### src/rtl/instr_sequencer_if.sv
// Control bundle between the hardwired sequencer and the single-bus datapath.
interface instr_sequencer_if #(
  parameter int unsigned OPW = 5
);

  // Status from the datapath
  logic           Stop;
  logic [31:0]    IR;
  logic           CON_FF;

  // Bus drivers
  logic           PCout;
  logic           Zlowout;
  logic           MDRout;
  logic           Cout;
  logic           BAout;
  logic           Rout;

  // Register load enables
  logic           MARin;
  logic           MDRin;
  logic           IRin;
  logic           Yin;
  logic           Zin;
  logic           PCin;
  logic           Rin;
  logic           CON_in;

  // PC increment and memory strobes
  logic           IncPC;
  logic           Read;
  logic           Write;

  // Register-field selects
  logic           Gra;
  logic           Grb;
  logic           Grc;

  // Unused drivers in this revision
  logic           HIout;
  logic           LOout;
  logic           ZHighout;
  logic           InPortout;

  logic [OPW-1:0] operation;
  logic           Run;

  modport master (
    input  Stop, IR, CON_FF,
    output PCout, Zlowout, MDRout, Cout, BAout, Rout,
    output MARin, MDRin, IRin, Yin, Zin, PCin, Rin, CON_in,
    output IncPC, Read, Write,
    output Gra, Grb, Grc,
    output HIout, LOout, ZHighout, InPortout,
    output operation, Run
  );

  modport slave (
    output Stop, IR, CON_FF,
    input  PCout, Zlowout, MDRout, Cout, BAout, Rout,
    input  MARin, MDRin, IRin, Yin, Zin, PCin, Rin, CON_in,
    input  IncPC, Read, Write,
    input  Gra, Grb, Grc,
    input  HIout, LOout, ZHighout, InPortout,
    input  operation, Run
  );

endinterface

### src/rtl/instr_sequencer.sv
// Hardwired Moore control unit: fetch in T0-T2, per-opcode execute in T3-T7.
// All strobes come from a register loaded with the decode of the next state,
// so nothing toggles mid-cycle.
module instr_sequencer #(
  parameter int unsigned OPW = 5
) (
  input logic               Clock,
  input logic               Reset,
  instr_sequencer_if.master bus
);

  typedef enum logic [3:0] {
    S_RST,
    S_T0,
    S_T1,
    S_T2,
    S_T3,
    S_T4,
    S_T5,
    S_T6,
    S_T7,
    S_HALT
  } state_t;

  typedef struct packed {
    logic           pc_out;
    logic           zlow_out;
    logic           mdr_out;
    logic           c_out;
    logic           ba_out;
    logic           r_out;
    logic           mar_in;
    logic           mdr_in;
    logic           ir_in;
    logic           y_in;
    logic           z_in;
    logic           pc_in;
    logic           r_in;
    logic           con_in;
    logic           inc_pc;
    logic           read;
    logic           write;
    logic           gra;
    logic           grb;
    logic           grc;
    logic           run;
    logic [OPW-1:0] operation;
  } ctrl_t;

  localparam logic [OPW-1:0] OP_LD   = OPW'(5'b00000);
  localparam logic [OPW-1:0] OP_LDI  = OPW'(5'b00001);
  localparam logic [OPW-1:0] OP_ST   = OPW'(5'b00010);
  localparam logic [OPW-1:0] OP_ADD  = OPW'(5'b00011);
  localparam logic [OPW-1:0] OP_AND  = OPW'(5'b00101);
  localparam logic [OPW-1:0] OP_OR   = OPW'(5'b00110);
  localparam logic [OPW-1:0] OP_ROL  = OPW'(5'b01010);
  localparam logic [OPW-1:0] OP_ADDI = OPW'(5'b01011);
  localparam logic [OPW-1:0] OP_ANDI = OPW'(5'b01100);
  localparam logic [OPW-1:0] OP_ORI  = OPW'(5'b01101);
  localparam logic [OPW-1:0] OP_BR   = OPW'(5'b10010);
  localparam logic [OPW-1:0] OP_JR   = OPW'(5'b10011);
  localparam logic [OPW-1:0] OP_NOP  = OPW'(5'b11010);

  // ALU code used for every address calculation
  localparam logic [OPW-1:0] ALU_ADD = OP_ADD;

  state_t         state;
  state_t         state_nxt;
  logic [OPW-1:0] op_q;
  logic [OPW-1:0] op_nxt;
  logic [OPW-1:0] ir_op;
  ctrl_t          ctrl_q;
  logic           unused_ir;

  // add..rol: ALU code is the opcode itself
  function automatic logic is_rtype(input logic [OPW-1:0] op);
    return (op >= OP_ADD) && (op <= OP_ROL);
  endfunction

  function automatic logic is_itype(input logic [OPW-1:0] op);
    return (op == OP_ADDI) || (op == OP_ANDI) || (op == OP_ORI);
  endfunction

  // Opcodes that have at least one execute step
  function automatic logic has_exec(input logic [OPW-1:0] op);
    return (op == OP_LD) || (op == OP_LDI) || (op == OP_ST) || is_rtype(op) ||
           is_itype(op) || (op == OP_BR) || (op == OP_JR);
  endfunction

  // ALU select for the immediate forms
  function automatic logic [OPW-1:0] imm_alu(input logic [OPW-1:0] op);
    logic [OPW-1:0] a;
    a = ALU_ADD;
    if (op == OP_ANDI) a = OP_AND;
    if (op == OP_ORI)  a = OP_OR;
    return a;
  endfunction

  // True when execute step s is the instruction boundary for op
  function automatic logic is_last(input state_t s, input logic [OPW-1:0] op);
    logic last;
    last = 1'b0;
    case (s)
      S_T3:    last = (op == OP_JR);
      S_T5:    last = (op == OP_LDI) || is_rtype(op) || is_itype(op);
      S_T6:    last = (op == OP_BR);
      S_T7:    last = 1'b1;
      default: last = 1'b0;
    endcase
    return last;
  endfunction

  // Successor state; exec_op is the latched opcode, new_op the one arriving in IR
  function automatic state_t next_state(input state_t s, input logic [OPW-1:0] exec_op,
                                        input logic [OPW-1:0] new_op, input logic stop);
    state_t n;
    n = s;
    case (s)
      S_RST: n = S_T0;
      S_T0:  n = S_T1;
      S_T1:  n = S_T2;
      S_T2: begin
        if (new_op == OP_NOP)     n = stop ? S_HALT : S_T0;
        else if (has_exec(new_op)) n = S_T3;
        else                       n = S_HALT;
      end
      S_T3, S_T4, S_T5, S_T6, S_T7: begin
        if (is_last(s, exec_op)) begin
          n = stop ? S_HALT : S_T0;
        end else begin
          case (s)
            S_T3:    n = S_T4;
            S_T4:    n = S_T5;
            S_T5:    n = S_T6;
            S_T6:    n = S_T7;
            default: n = S_HALT;
          endcase
        end
      end
      S_HALT:  n = S_HALT;
      default: n = S_HALT;
    endcase
    return n;
  endfunction

  // Strobe pattern for a step; con only matters in the branch-taken step
  function automatic ctrl_t decode(input state_t s, input logic [OPW-1:0] op, input logic con);
    ctrl_t c;
    c     = '0;
    c.run = (s != S_RST) && (s != S_HALT);
    case (s)
      S_T0: begin
        c.pc_out = 1'b1; c.mar_in = 1'b1; c.inc_pc = 1'b1; c.z_in = 1'b1;
      end
      S_T1: begin
        c.zlow_out = 1'b1; c.pc_in = 1'b1; c.read = 1'b1; c.mdr_in = 1'b1;
      end
      S_T2: begin
        c.mdr_out = 1'b1; c.ir_in = 1'b1;
      end
      S_T3: begin
        if ((op == OP_LD) || (op == OP_LDI) || (op == OP_ST)) begin
          c.grb = 1'b1; c.ba_out = 1'b1; c.y_in = 1'b1;
        end else if (is_rtype(op) || is_itype(op)) begin
          c.grb = 1'b1; c.r_out = 1'b1; c.y_in = 1'b1;
        end else if (op == OP_BR) begin
          c.gra = 1'b1; c.r_out = 1'b1; c.con_in = 1'b1;
        end else if (op == OP_JR) begin
          c.gra = 1'b1; c.r_out = 1'b1; c.pc_in = 1'b1;
        end
      end
      S_T4: begin
        if ((op == OP_LD) || (op == OP_LDI) || (op == OP_ST)) begin
          c.c_out = 1'b1; c.z_in = 1'b1; c.operation = ALU_ADD;
        end else if (is_rtype(op)) begin
          c.grc = 1'b1; c.r_out = 1'b1; c.z_in = 1'b1; c.operation = op;
        end else if (is_itype(op)) begin
          c.c_out = 1'b1; c.z_in = 1'b1; c.operation = imm_alu(op);
        end else if (op == OP_BR) begin
          c.pc_out = 1'b1; c.y_in = 1'b1;
        end
      end
      S_T5: begin
        if ((op == OP_LD) || (op == OP_ST)) begin
          c.zlow_out = 1'b1; c.mar_in = 1'b1;
        end else if ((op == OP_LDI) || is_rtype(op) || is_itype(op)) begin
          c.zlow_out = 1'b1; c.gra = 1'b1; c.r_in = 1'b1;
        end else if (op == OP_BR) begin
          c.c_out = 1'b1; c.z_in = 1'b1; c.operation = ALU_ADD;
        end
      end
      S_T6: begin
        if (op == OP_LD) begin
          c.read = 1'b1; c.mdr_in = 1'b1;
        end else if (op == OP_ST) begin
          c.gra = 1'b1; c.r_out = 1'b1; c.mdr_in = 1'b1;
        end else if ((op == OP_BR) && con) begin
          c.zlow_out = 1'b1; c.pc_in = 1'b1;
        end
      end
      S_T7: begin
        if (op == OP_LD) begin
          c.mdr_out = 1'b1; c.gra = 1'b1; c.r_in = 1'b1;
        end else if (op == OP_ST) begin
          c.write = 1'b1;
        end
      end
      default: c = '0;
    endcase
    return c;
  endfunction

  // Opcode field, latched only on the T2->T3 edge
  assign ir_op     = bus.IR[31 -: OPW];
  assign unused_ir = ^bus.IR[31-OPW:0];
  assign op_nxt    = (state == S_T2) ? ir_op : op_q;
  assign state_nxt = next_state(state, op_q, ir_op, bus.Stop);

  // State, latched opcode and registered strobes; Reset wins over everything
  always_ff @(posedge Clock) begin
    if (Reset) begin
      state  <= S_RST;
      op_q   <= '0;
      ctrl_q <= '0;
    end else begin
      state  <= state_nxt;
      op_q   <= op_nxt;
      ctrl_q <= decode(state_nxt, op_nxt, bus.CON_FF);
    end
  end

  assign bus.PCout     = ctrl_q.pc_out;
  assign bus.Zlowout   = ctrl_q.zlow_out;
  assign bus.MDRout    = ctrl_q.mdr_out;
  assign bus.Cout      = ctrl_q.c_out;
  assign bus.BAout     = ctrl_q.ba_out;
  assign bus.Rout      = ctrl_q.r_out;
  assign bus.MARin     = ctrl_q.mar_in;
  assign bus.MDRin     = ctrl_q.mdr_in;
  assign bus.IRin      = ctrl_q.ir_in;
  assign bus.Yin       = ctrl_q.y_in;
  assign bus.Zin       = ctrl_q.z_in;
  assign bus.PCin      = ctrl_q.pc_in;
  assign bus.Rin       = ctrl_q.r_in;
  assign bus.CON_in    = ctrl_q.con_in;
  assign bus.IncPC     = ctrl_q.inc_pc;
  assign bus.Read      = ctrl_q.read;
  assign bus.Write     = ctrl_q.write;
  assign bus.Gra       = ctrl_q.gra;
  assign bus.Grb       = ctrl_q.grb;
  assign bus.Grc       = ctrl_q.grc;
  assign bus.operation = ctrl_q.operation;
  assign bus.Run       = ctrl_q.run;

  assign bus.HIout     = 1'b0;
  assign bus.LOout     = 1'b0;
  assign bus.ZHighout  = 1'b0;
  assign bus.InPortout = 1'b0;

endmodule

### src/flat_wrapper.sv
// flat-port wrapper written by rule: the top's interface ports become plain ports
module instr_sequencer_flat 
#(
  parameter int unsigned OPW = 5
)
  (Clock, Reset, bus_Stop, bus_IR, bus_CON_FF, bus_PCout, bus_Zlowout, bus_MDRout, bus_Cout, bus_BAout, bus_Rout, bus_MARin, bus_MDRin, bus_IRin, bus_Yin, bus_Zin, bus_PCin, bus_Rin, bus_CON_in, bus_IncPC, bus_Read, bus_Write, bus_Gra, bus_Grb, bus_Grc, bus_HIout, bus_LOout, bus_ZHighout, bus_InPortout, bus_operation, bus_Run);
  instr_sequencer_if #(.OPW(OPW)) bus_i ();
  input logic Clock;
  input logic Reset;
  input wire logic [$bits(bus_i.Stop)-1:0] bus_Stop;
  input wire logic [$bits(bus_i.IR)-1:0] bus_IR;
  input wire logic [$bits(bus_i.CON_FF)-1:0] bus_CON_FF;
  output wire logic [$bits(bus_i.PCout)-1:0] bus_PCout;
  output wire logic [$bits(bus_i.Zlowout)-1:0] bus_Zlowout;
  output wire logic [$bits(bus_i.MDRout)-1:0] bus_MDRout;
  output wire logic [$bits(bus_i.Cout)-1:0] bus_Cout;
  output wire logic [$bits(bus_i.BAout)-1:0] bus_BAout;
  output wire logic [$bits(bus_i.Rout)-1:0] bus_Rout;
  output wire logic [$bits(bus_i.MARin)-1:0] bus_MARin;
  output wire logic [$bits(bus_i.MDRin)-1:0] bus_MDRin;
  output wire logic [$bits(bus_i.IRin)-1:0] bus_IRin;
  output wire logic [$bits(bus_i.Yin)-1:0] bus_Yin;
  output wire logic [$bits(bus_i.Zin)-1:0] bus_Zin;
  output wire logic [$bits(bus_i.PCin)-1:0] bus_PCin;
  output wire logic [$bits(bus_i.Rin)-1:0] bus_Rin;
  output wire logic [$bits(bus_i.CON_in)-1:0] bus_CON_in;
  output wire logic [$bits(bus_i.IncPC)-1:0] bus_IncPC;
  output wire logic [$bits(bus_i.Read)-1:0] bus_Read;
  output wire logic [$bits(bus_i.Write)-1:0] bus_Write;
  output wire logic [$bits(bus_i.Gra)-1:0] bus_Gra;
  output wire logic [$bits(bus_i.Grb)-1:0] bus_Grb;
  output wire logic [$bits(bus_i.Grc)-1:0] bus_Grc;
  output wire logic [$bits(bus_i.HIout)-1:0] bus_HIout;
  output wire logic [$bits(bus_i.LOout)-1:0] bus_LOout;
  output wire logic [$bits(bus_i.ZHighout)-1:0] bus_ZHighout;
  output wire logic [$bits(bus_i.InPortout)-1:0] bus_InPortout;
  output wire logic [$bits(bus_i.operation)-1:0] bus_operation;
  output wire logic [$bits(bus_i.Run)-1:0] bus_Run;
  assign bus_i.Stop = bus_Stop;
  assign bus_i.IR = bus_IR;
  assign bus_i.CON_FF = bus_CON_FF;
  assign bus_PCout = bus_i.PCout;
  assign bus_Zlowout = bus_i.Zlowout;
  assign bus_MDRout = bus_i.MDRout;
  assign bus_Cout = bus_i.Cout;
  assign bus_BAout = bus_i.BAout;
  assign bus_Rout = bus_i.Rout;
  assign bus_MARin = bus_i.MARin;
  assign bus_MDRin = bus_i.MDRin;
  assign bus_IRin = bus_i.IRin;
  assign bus_Yin = bus_i.Yin;
  assign bus_Zin = bus_i.Zin;
  assign bus_PCin = bus_i.PCin;
  assign bus_Rin = bus_i.Rin;
  assign bus_CON_in = bus_i.CON_in;
  assign bus_IncPC = bus_i.IncPC;
  assign bus_Read = bus_i.Read;
  assign bus_Write = bus_i.Write;
  assign bus_Gra = bus_i.Gra;
  assign bus_Grb = bus_i.Grb;
  assign bus_Grc = bus_i.Grc;
  assign bus_HIout = bus_i.HIout;
  assign bus_LOout = bus_i.LOout;
  assign bus_ZHighout = bus_i.ZHighout;
  assign bus_InPortout = bus_i.InPortout;
  assign bus_operation = bus_i.operation;
  assign bus_Run = bus_i.Run;
  instr_sequencer #(.OPW(OPW)) u_core (.Clock(Clock), .Reset(Reset), .bus(bus_i));
endmodule
### config.mk
export PLATFORM = asap7
export DESIGN_NAME = instr_sequencer_flat
export DESIGN_NICKNAME = d
export VERILOG_FILES = /design/src/rtl/instr_sequencer_if.sv /design/src/rtl/instr_sequencer.sv /design/src/flat_wrapper.sv
export SDC_FILE = /design/constraint.sdc
export NUM_CORES = 1
export LEC_CHECK = 0
export BUFFER_PORTS_ARGS = -buffer_cell BUFx2_ASAP7_75t_R
export CAP_MARGIN = 20
export CORE_ASPECT_RATIO = 1.2
export CORE_UTILIZATION = 56
export CORNER = TC
export DETAILED_ROUTE_END_ITERATION = 8
export PLACE_DENSITY_LB_ADDON = 0.08
export SLEW_MARGIN = 20
export SYNTH_ARGS = -nofsm -noshare
export SYNTH_HDL_FRONTEND = slang
export SYNTH_SLANG_ARGS = --single-unit
export TNS_END_PERCENT = 1
### constraint.sdc
# times in ps, capacitances in fF
create_clock -name Clock -period 680 [get_ports Clock]
set_clock_uncertainty 20 [all_clocks]
set_input_delay 68 -clock Clock [delete_from_list [all_inputs] [get_ports Clock]]
set_output_delay 68 -clock Clock [all_outputs]
set_load 2 [all_outputs]
==> results of run 1 <==
## area by class of cell
| class | count | area, µm² | area share [%] |
|---|---|---|---|
| clock buffer | 8 | 0.7582 | 2.423 |
| inverter | 37 | 1.618 | 5.172 |
| multi-input combinational | 146 | 14.74 | 47.11 |
| sequential | 34 | 9.914 | 31.69 |
| tap | 56 | 1.633 | 5.219 |
| tie | 5 | 0.2187 | 0.6990 |
| timing repair buffer | 33 | 2.406 | 7.689 |
## metal layers
metal	up-vias	GRT usage [%]	part of all wire, %
M1	833	-	-
M2	977	15.07	36
M3	133	15.60	48
M4	25	2.730	10
M5	0	3.308	4.9
M6	0	0	0
M7	-	0	0
## per-stage QoR
step	instance area (µm²)	utilization [%]	cells	hold WS, ps	setup slack (ps)
2_1_floorplan	27.45	-	233	45.41	316.6
3_3_place_gp	30.53	63.92	311	65.27	270.7
3_5_place_dp	30.53	63.92	311	65.32	272.6
4_1_cts	31.29	65.51	319	5.572	267.6
5_1_grt	31.29	65.51	319	4.397	251.9
6_report	31.29	65.51	319	6.924	264.1
## power groups by stage
stage                     sequential, mW  combinational (mW)  clock [mW]
after floorplan                   0.0688              0.0344           0
after global placement            0.0697              0.0383           0
after detailed placement          0.0698              0.0384           0
after CTS                         0.0671              0.0385      0.0370
after global routing              0.0674              0.0404      0.0390
final                             0.0671              0.0386      0.0364
## how the worst max path moves through the flow
stage	to	cells after the start	from
3_5_place_dp	u_core.bus.Gra	8	u_core.state[0]
2_1_floorplan	u_core.bus.Gra	9	u_core.state[1]
4_1_cts	u_core.bus.Gra	8	u_core.state[0]
3_3_place_gp	u_core.bus.Gra	8	u_core.state[0]
6_report	u_core.bus.Gra	8	u_core.state[0]
5_1_grt	u_core.bus.Gra	8	u_core.state[0]
## worst max-delay path, stage by stage, from the launching register on
cell and delay, ps:
DFFHQNx1 90, NOR2x2 44, NAND2x2 45, AO21x1 42
AND3x1 34, AND2x2 29, AND4x2 40, AO32x1 31
OA22x2 24
## cell usage after synthesis, drive strengths merged, types with 2 or more instances
cell,n
XNOR2,2
NAND3,2
OA21,19
INV,37
DFFHQN,34
OA211,3
AO21,15
AOI21,5
AND2,29
OR3,7
OA22,2
NOR2,5
OR4,3
AND3,26
AND4,6
NAND2,7
OR2,2
AND5,3
AO32,4
BUF,11
## cell families after synthesis
kind of cell / count (synthesis) / synth area share, %
and+or+nand+nor: 91 / 31.91
AOI/OAI and AO/OA: 52 / 20.36
buffers and inverters: 48 / 9.460
DFF: 34 / 36.34
xor gates and xnor gates: 3 / 1.764
other: 1 / 0.1603
## cells in the final DEF (no fill, tap or decap), types with 2 or more instances in the layout
cell / netlist / routed
OR4x1: 3 / 3
AND5x1: 3 / 3
AND4x1: 4 / 4
OA22x2: 2 / 2
AOI21x1: 5 / 5
NOR2x1: 4 / 4
AND2x2: 27 / 27
DFFHQNx1: 34 / 34
AND4x2: 2 / 2
OA21x2: 19 / 19
AND3x1: 26 / 26
OA211x2: 3 / 3
AO21x1: 15 / 15
NAND3x1: 2 / 2
AND2x4: 2 / 2
OR3x1: 6 / 6
XNOR2x2: 2 / 2
INVx1: 37 / 37
NAND2x1: 6 / 6
BUFx2: 8 / 39
AO32x1: 4 / 4
TIELOx1: 1 / 5
==> results.cfg, run 1 <==
[status]
status = completed

[grt]
overflow = 0
grt_pass1_vias = 1770
grt_pass1_wl_um = 756
grt.total_usage_pct = 7.537
grt_max_degree = 20

[power_and_ir_drop]
powerDensity_nw_per_um2 = 4541
p_comb_share_pct = 27.2
p_sw_share_pct = 29.88
p_leak_nw = 29.50
switching_power_mw = 0.04245
finalPower_mw = 0.1421
power.internal_mw = 0.09959
p_clk_share_pct = 25.6
irDropWorstVdd_mv = 0.8936
seqPwrFrac_pct = 47.2

[detailed_routing]
dr_wl_m3_um = 226
firstDrtPassIters = 2
drc = 0
drt-initial-drc-count = 42
wirelength_um = 467
vias = 1968
wl_m4_um = 48
wl_per_cell_um = 1.464
ant_nets = 0
wl_m2_um = 168
viasPerCell = 6.169

[sta]
fin_tns_setup_ps = 0
fin_crit_sh_pct = 61.17
drv_slew = 0
maxSlewHeadroom_pct = 61.72
rsz0062_at_grt = false
fin_crit_ps = 415.9
hold_violations = 0
setup_viol = 0
worstMarginPinSlew_ps = 122.5
fmax_mhz = 2404

[worst_setup_path]
required_ps = 699
start_kind = flip-flop
path_max_fanout = 12
worstSetupPathType = flip-flop to flip-flop
r2r_end = u_core.bus.Gra
r2r_start = u_core.state[0]
cp-end-kind = flip-flop
reg2reg_slack_ps = 264
reg2reg_depth = 8
worstPathArrival_ps = 435

[die]
io-pin-count = 66
design.core.area_um2 = 47.76
chipWidth_um = 8.371
die_area_um2 = 80.74
placement_rows = 28
initial_core_util_pct = 57.11
fp.dieH_um = 9.645

[cts]
clockRootBuffer = BUFx2
cts_buffers = 5
clockBufferDepth = 2
clkLatencyLatePin_ps = 51
cts_tree = done
cts_sinks = 34
htreeDepth = 2
postCtsSetupRepairBufs = 0
ctsResizeCount = 0
cts_hold_buf = 0
path_clk_slew_ps = 30

[hold_path]
hold_path.class = primary input to flip-flop
whs_path_depth = 2
worstHoldStart = Reset
holdPathEnd = u_core.state[1]

[synthesis]
yosys.area.top_type = DFFHQNx1
yosys_register_bits = 34
synth-warning-count = 1
yosysUniqueCellTypes = 35
async_flop_share_pct = 0
synth_cells = 229
synthTopCellsByArea = DFFHQNx1 (36%), AND2x2 (8.7%), AND3x1 (8.3%)
yosys.area.top_type_share_pct = 36.34
synth_area_um2 = 27.28
synth.avg_cell_area_um2 = 0.1191
synth_seq_area_share_pct = 36.34
synth_ff_type = DFFHQNx1

[finish]
largest-register = u_core.op_q
fillers = 269
area_delta_synth_final_pct = 14.70
n_antenna_cell = 0
largest_reg_flops = 5
drive_above_1_share_pct = 39.92
fin_nets = 298

[placed_design]
dp.final_hpwl_um = 374.1
io_buffer_count = 33
routabilityCongestion = 0.5109

[run]
drv_cap = 0
No activity file was read; power rests on OpenSTA's default activity.
==> run 2: changes to the inputs <==
--- a/config.mk
+++ b/config.mk
@@ -8,7 +8,7 @@
 export BUFFER_PORTS_ARGS = -buffer_cell BUFx2_ASAP7_75t_R
 export CAP_MARGIN = 20
 export CORE_ASPECT_RATIO = 1.2
-export CORE_UTILIZATION = 56
+export CORE_UTILIZATION = 52
 export CORNER = TC
 export DETAILED_ROUTE_END_ITERATION = 8
 export PLACE_DENSITY_LB_ADDON = 0.08
==> constraint.sdc (replaced) <==
# times in ps, capacitances in fF
create_clock -name Clock -period 413 [get_ports Clock]
set_clock_uncertainty 20 [all_clocks]
set_input_delay 41.3 -clock Clock [delete_from_list [all_inputs] [get_ports Clock]]
set_output_delay 41.3 -clock Clock [all_outputs]
set_load 2 [all_outputs]
==> run 2 against run 1 <==
Effect of this change: sequential power rose by 62%; power rose by 70%; clock power rose by 74%.
==> results.cfg, run 2 (same netlist as run 1, synthesis figures left out) <==
[worst_setup_path]
crit_start = u_core.state[1]
cp.depth = 9
required_ps = 442
worstPathArrival_ps = 402
crit_path_top_delay_cell = DFFHQNx1
reg2reg_depth = 9
crit_end = u_core.bus.operation[1]
worstSetupPathType = flip-flop to flip-flop
crit_buf_inv = 1
crit_family = compound AO/OA/AOI/OAI gates
r2r_end = u_core.bus.operation[1]
reg2reg_slack_ps = 40
r2r_start = u_core.state[1]
cp-end-kind = flip-flop
path_max_fanout = 7
worst_path_largest_cell_delay_ps = 68
start_kind = flip-flop
path_cells = BUFx3 -> AND2x2 -> AND2x2 -> OA21x2 -> OR3x2 -> OA211x2 -> OA211x2 -> AO21x1 -> OA21x2

[grt]
grt_pass1_wl_um = 800
grt_pass1_vias = 1817
overflow = 0
grt_max_degree = 20
grt.total_usage_pct = 7.155

[cts]
cts_buffers = 5
path_clk_slew_ps = 31
clkLatencyLatePin_ps = 51
cts_tree = done
clockRootBuffer = BUFx2
cts_sinks = 34
htreeDepth = 2
clockBufferDepth = 2

[finish]
fillers = 319
fin_nets = 308
final_cell_mix = BUFx2 (40), INVx1 (37), DFFHQNx1 (34)
largest_reg_flops = 5
largest-register = u_core.op_q
final_common_cell = BUFx2
n_antenna_cell = 0
drive_above_1_share_pct = 41.91
fin_util_pct = 63.07
area_delta_synth_final_pct = 18.28

[detailed_routing]
wl_m4_um = 38
top_layer = M5
wl_m2_um = 182
drc = 0
wirelength_um = 483
firstDrtPassIters = 2
ant_nets = 0
vias = 1984
wl_per_cell_um = 1.464
dr_wl_m3_um = 246
drt-initial-drc-count = 42
viasPerCell = 6.012

[die]
io-pin-count = 66
initial_core_util_pct = 53.32
die_area_um2 = 85.53
design.core.area_um2 = 51.16
placement_rows = 29
fp.dieH_um = 9.933
chipWidth_um = 8.611

[sta]
setup_viol = 0
fin_crit_ps = 373.3
drv_slew = 0
maxSlewHeadroom_pct = 62.15
rsz0062_at_grt = false
fin_tns_setup_ps = 0
hold_violations = 0
fin_crit_sh_pct = 90.38
worst_slack_ps = 39.73
fmax_mhz = 2679
worstMarginPinSlew_ps = 121.1

[placed_design]
dp.final_hpwl_um = 395.2
preCtsSetupSlack_ps = 44.64
io_buffer_count = 33
routabilityCongestion = 0.4981

[hold_path]
hold_path.class = primary input to flip-flop
worstHoldStart = bus_CON_FF

[status]
status = completed

[power_and_ir_drop]
powerDensity_nw_per_um2 = 7482
p_leak_nw = 31.24
irDropWorstVdd_mv = 1.557

[run]
drv_cap = 0
run 2: cell count changes in the layout (fill, tap and decap cells not counted), sizes merged:
cell / delta
BUF: +9
run 2: tightest hold or removal path, stage by stage:
cell,delay (ps)
BUFx2,15
AND3x1,16
OA21x2,23
run 2: stage by stage:
| step | hold WS [ps] | std cells | power [mW] | cell area (µm²) |
|---|---|---|---|---|
| final | 6.931 | 330 | 0.2414 | 32.27 |
| after global routing | 3.641 | 330 | 0.2482 | 32.27 |
| after CTS | 5.812 | 330 | 0.2421 | 32.27 |
| after detailed placement | 37.90 | 321 | 0.1818 | 31.35 |
| after global placement | 37.42 | 321 | 0.1817 | 31.35 |
| after floorplan | 18.71 | 233 | 0.1699 | 27.45 |
run 2: what timing repair did:
| item | in CTS | in global routing |
|---|---|---|
| hold buffers | 2 | 0 |
| hold endpoints to repair | 1 | 0 |
| gates resized for setup | 0 | 0 |
| setup endpoints to repair | 0 | 0 |
| setup buffers | 0 | 0 |
run 2: layout make-up:
class	instances	area, µm²	area share [%]
Multi-Input combinational cell	146	14.74	45.68
Sequential cell	34	9.914	30.73
Timing Repair Buffer	43	3.310	10.26
Tap cell	58	1.691	5.242
Inverter	37	1.618	5.016
Clock buffer	7	0.7727	2.395
Tie cell	5	0.2187	0.6778
run 2: report_power, final:
| group | internal, mW | switching [mW] | total, mW |
|---|---|---|---|
| Sequential | 0.105 | 0.00385 | 0.109 |
| Combinational | 0.0327 | 0.0361 | 0.0688 |
| Clock | 0.0326 | 0.0309 | 0.0634 |
run 2: worst min-delay path by stage:
stage | to | slack, ps | cells after the start
finish | u_core.bus.PCin | 7 | 3
CTS | u_core.bus.PCin | 6 | 3
global route | u_core.bus.PCin | 4 | 3
global placement | u_core.state[1] | 37 | 2
detailed placement | u_core.state[1] | 38 | 2
floorplan | u_core.state[1] | 19 | 1
run 2: metal layers:
metal	vias up	global-route usage (%)
M7	-	0
M6	0	0
M5	0	2.725
M4	21	2.417
M3	87	15.47
M2	1024	14.07
M1	852	-
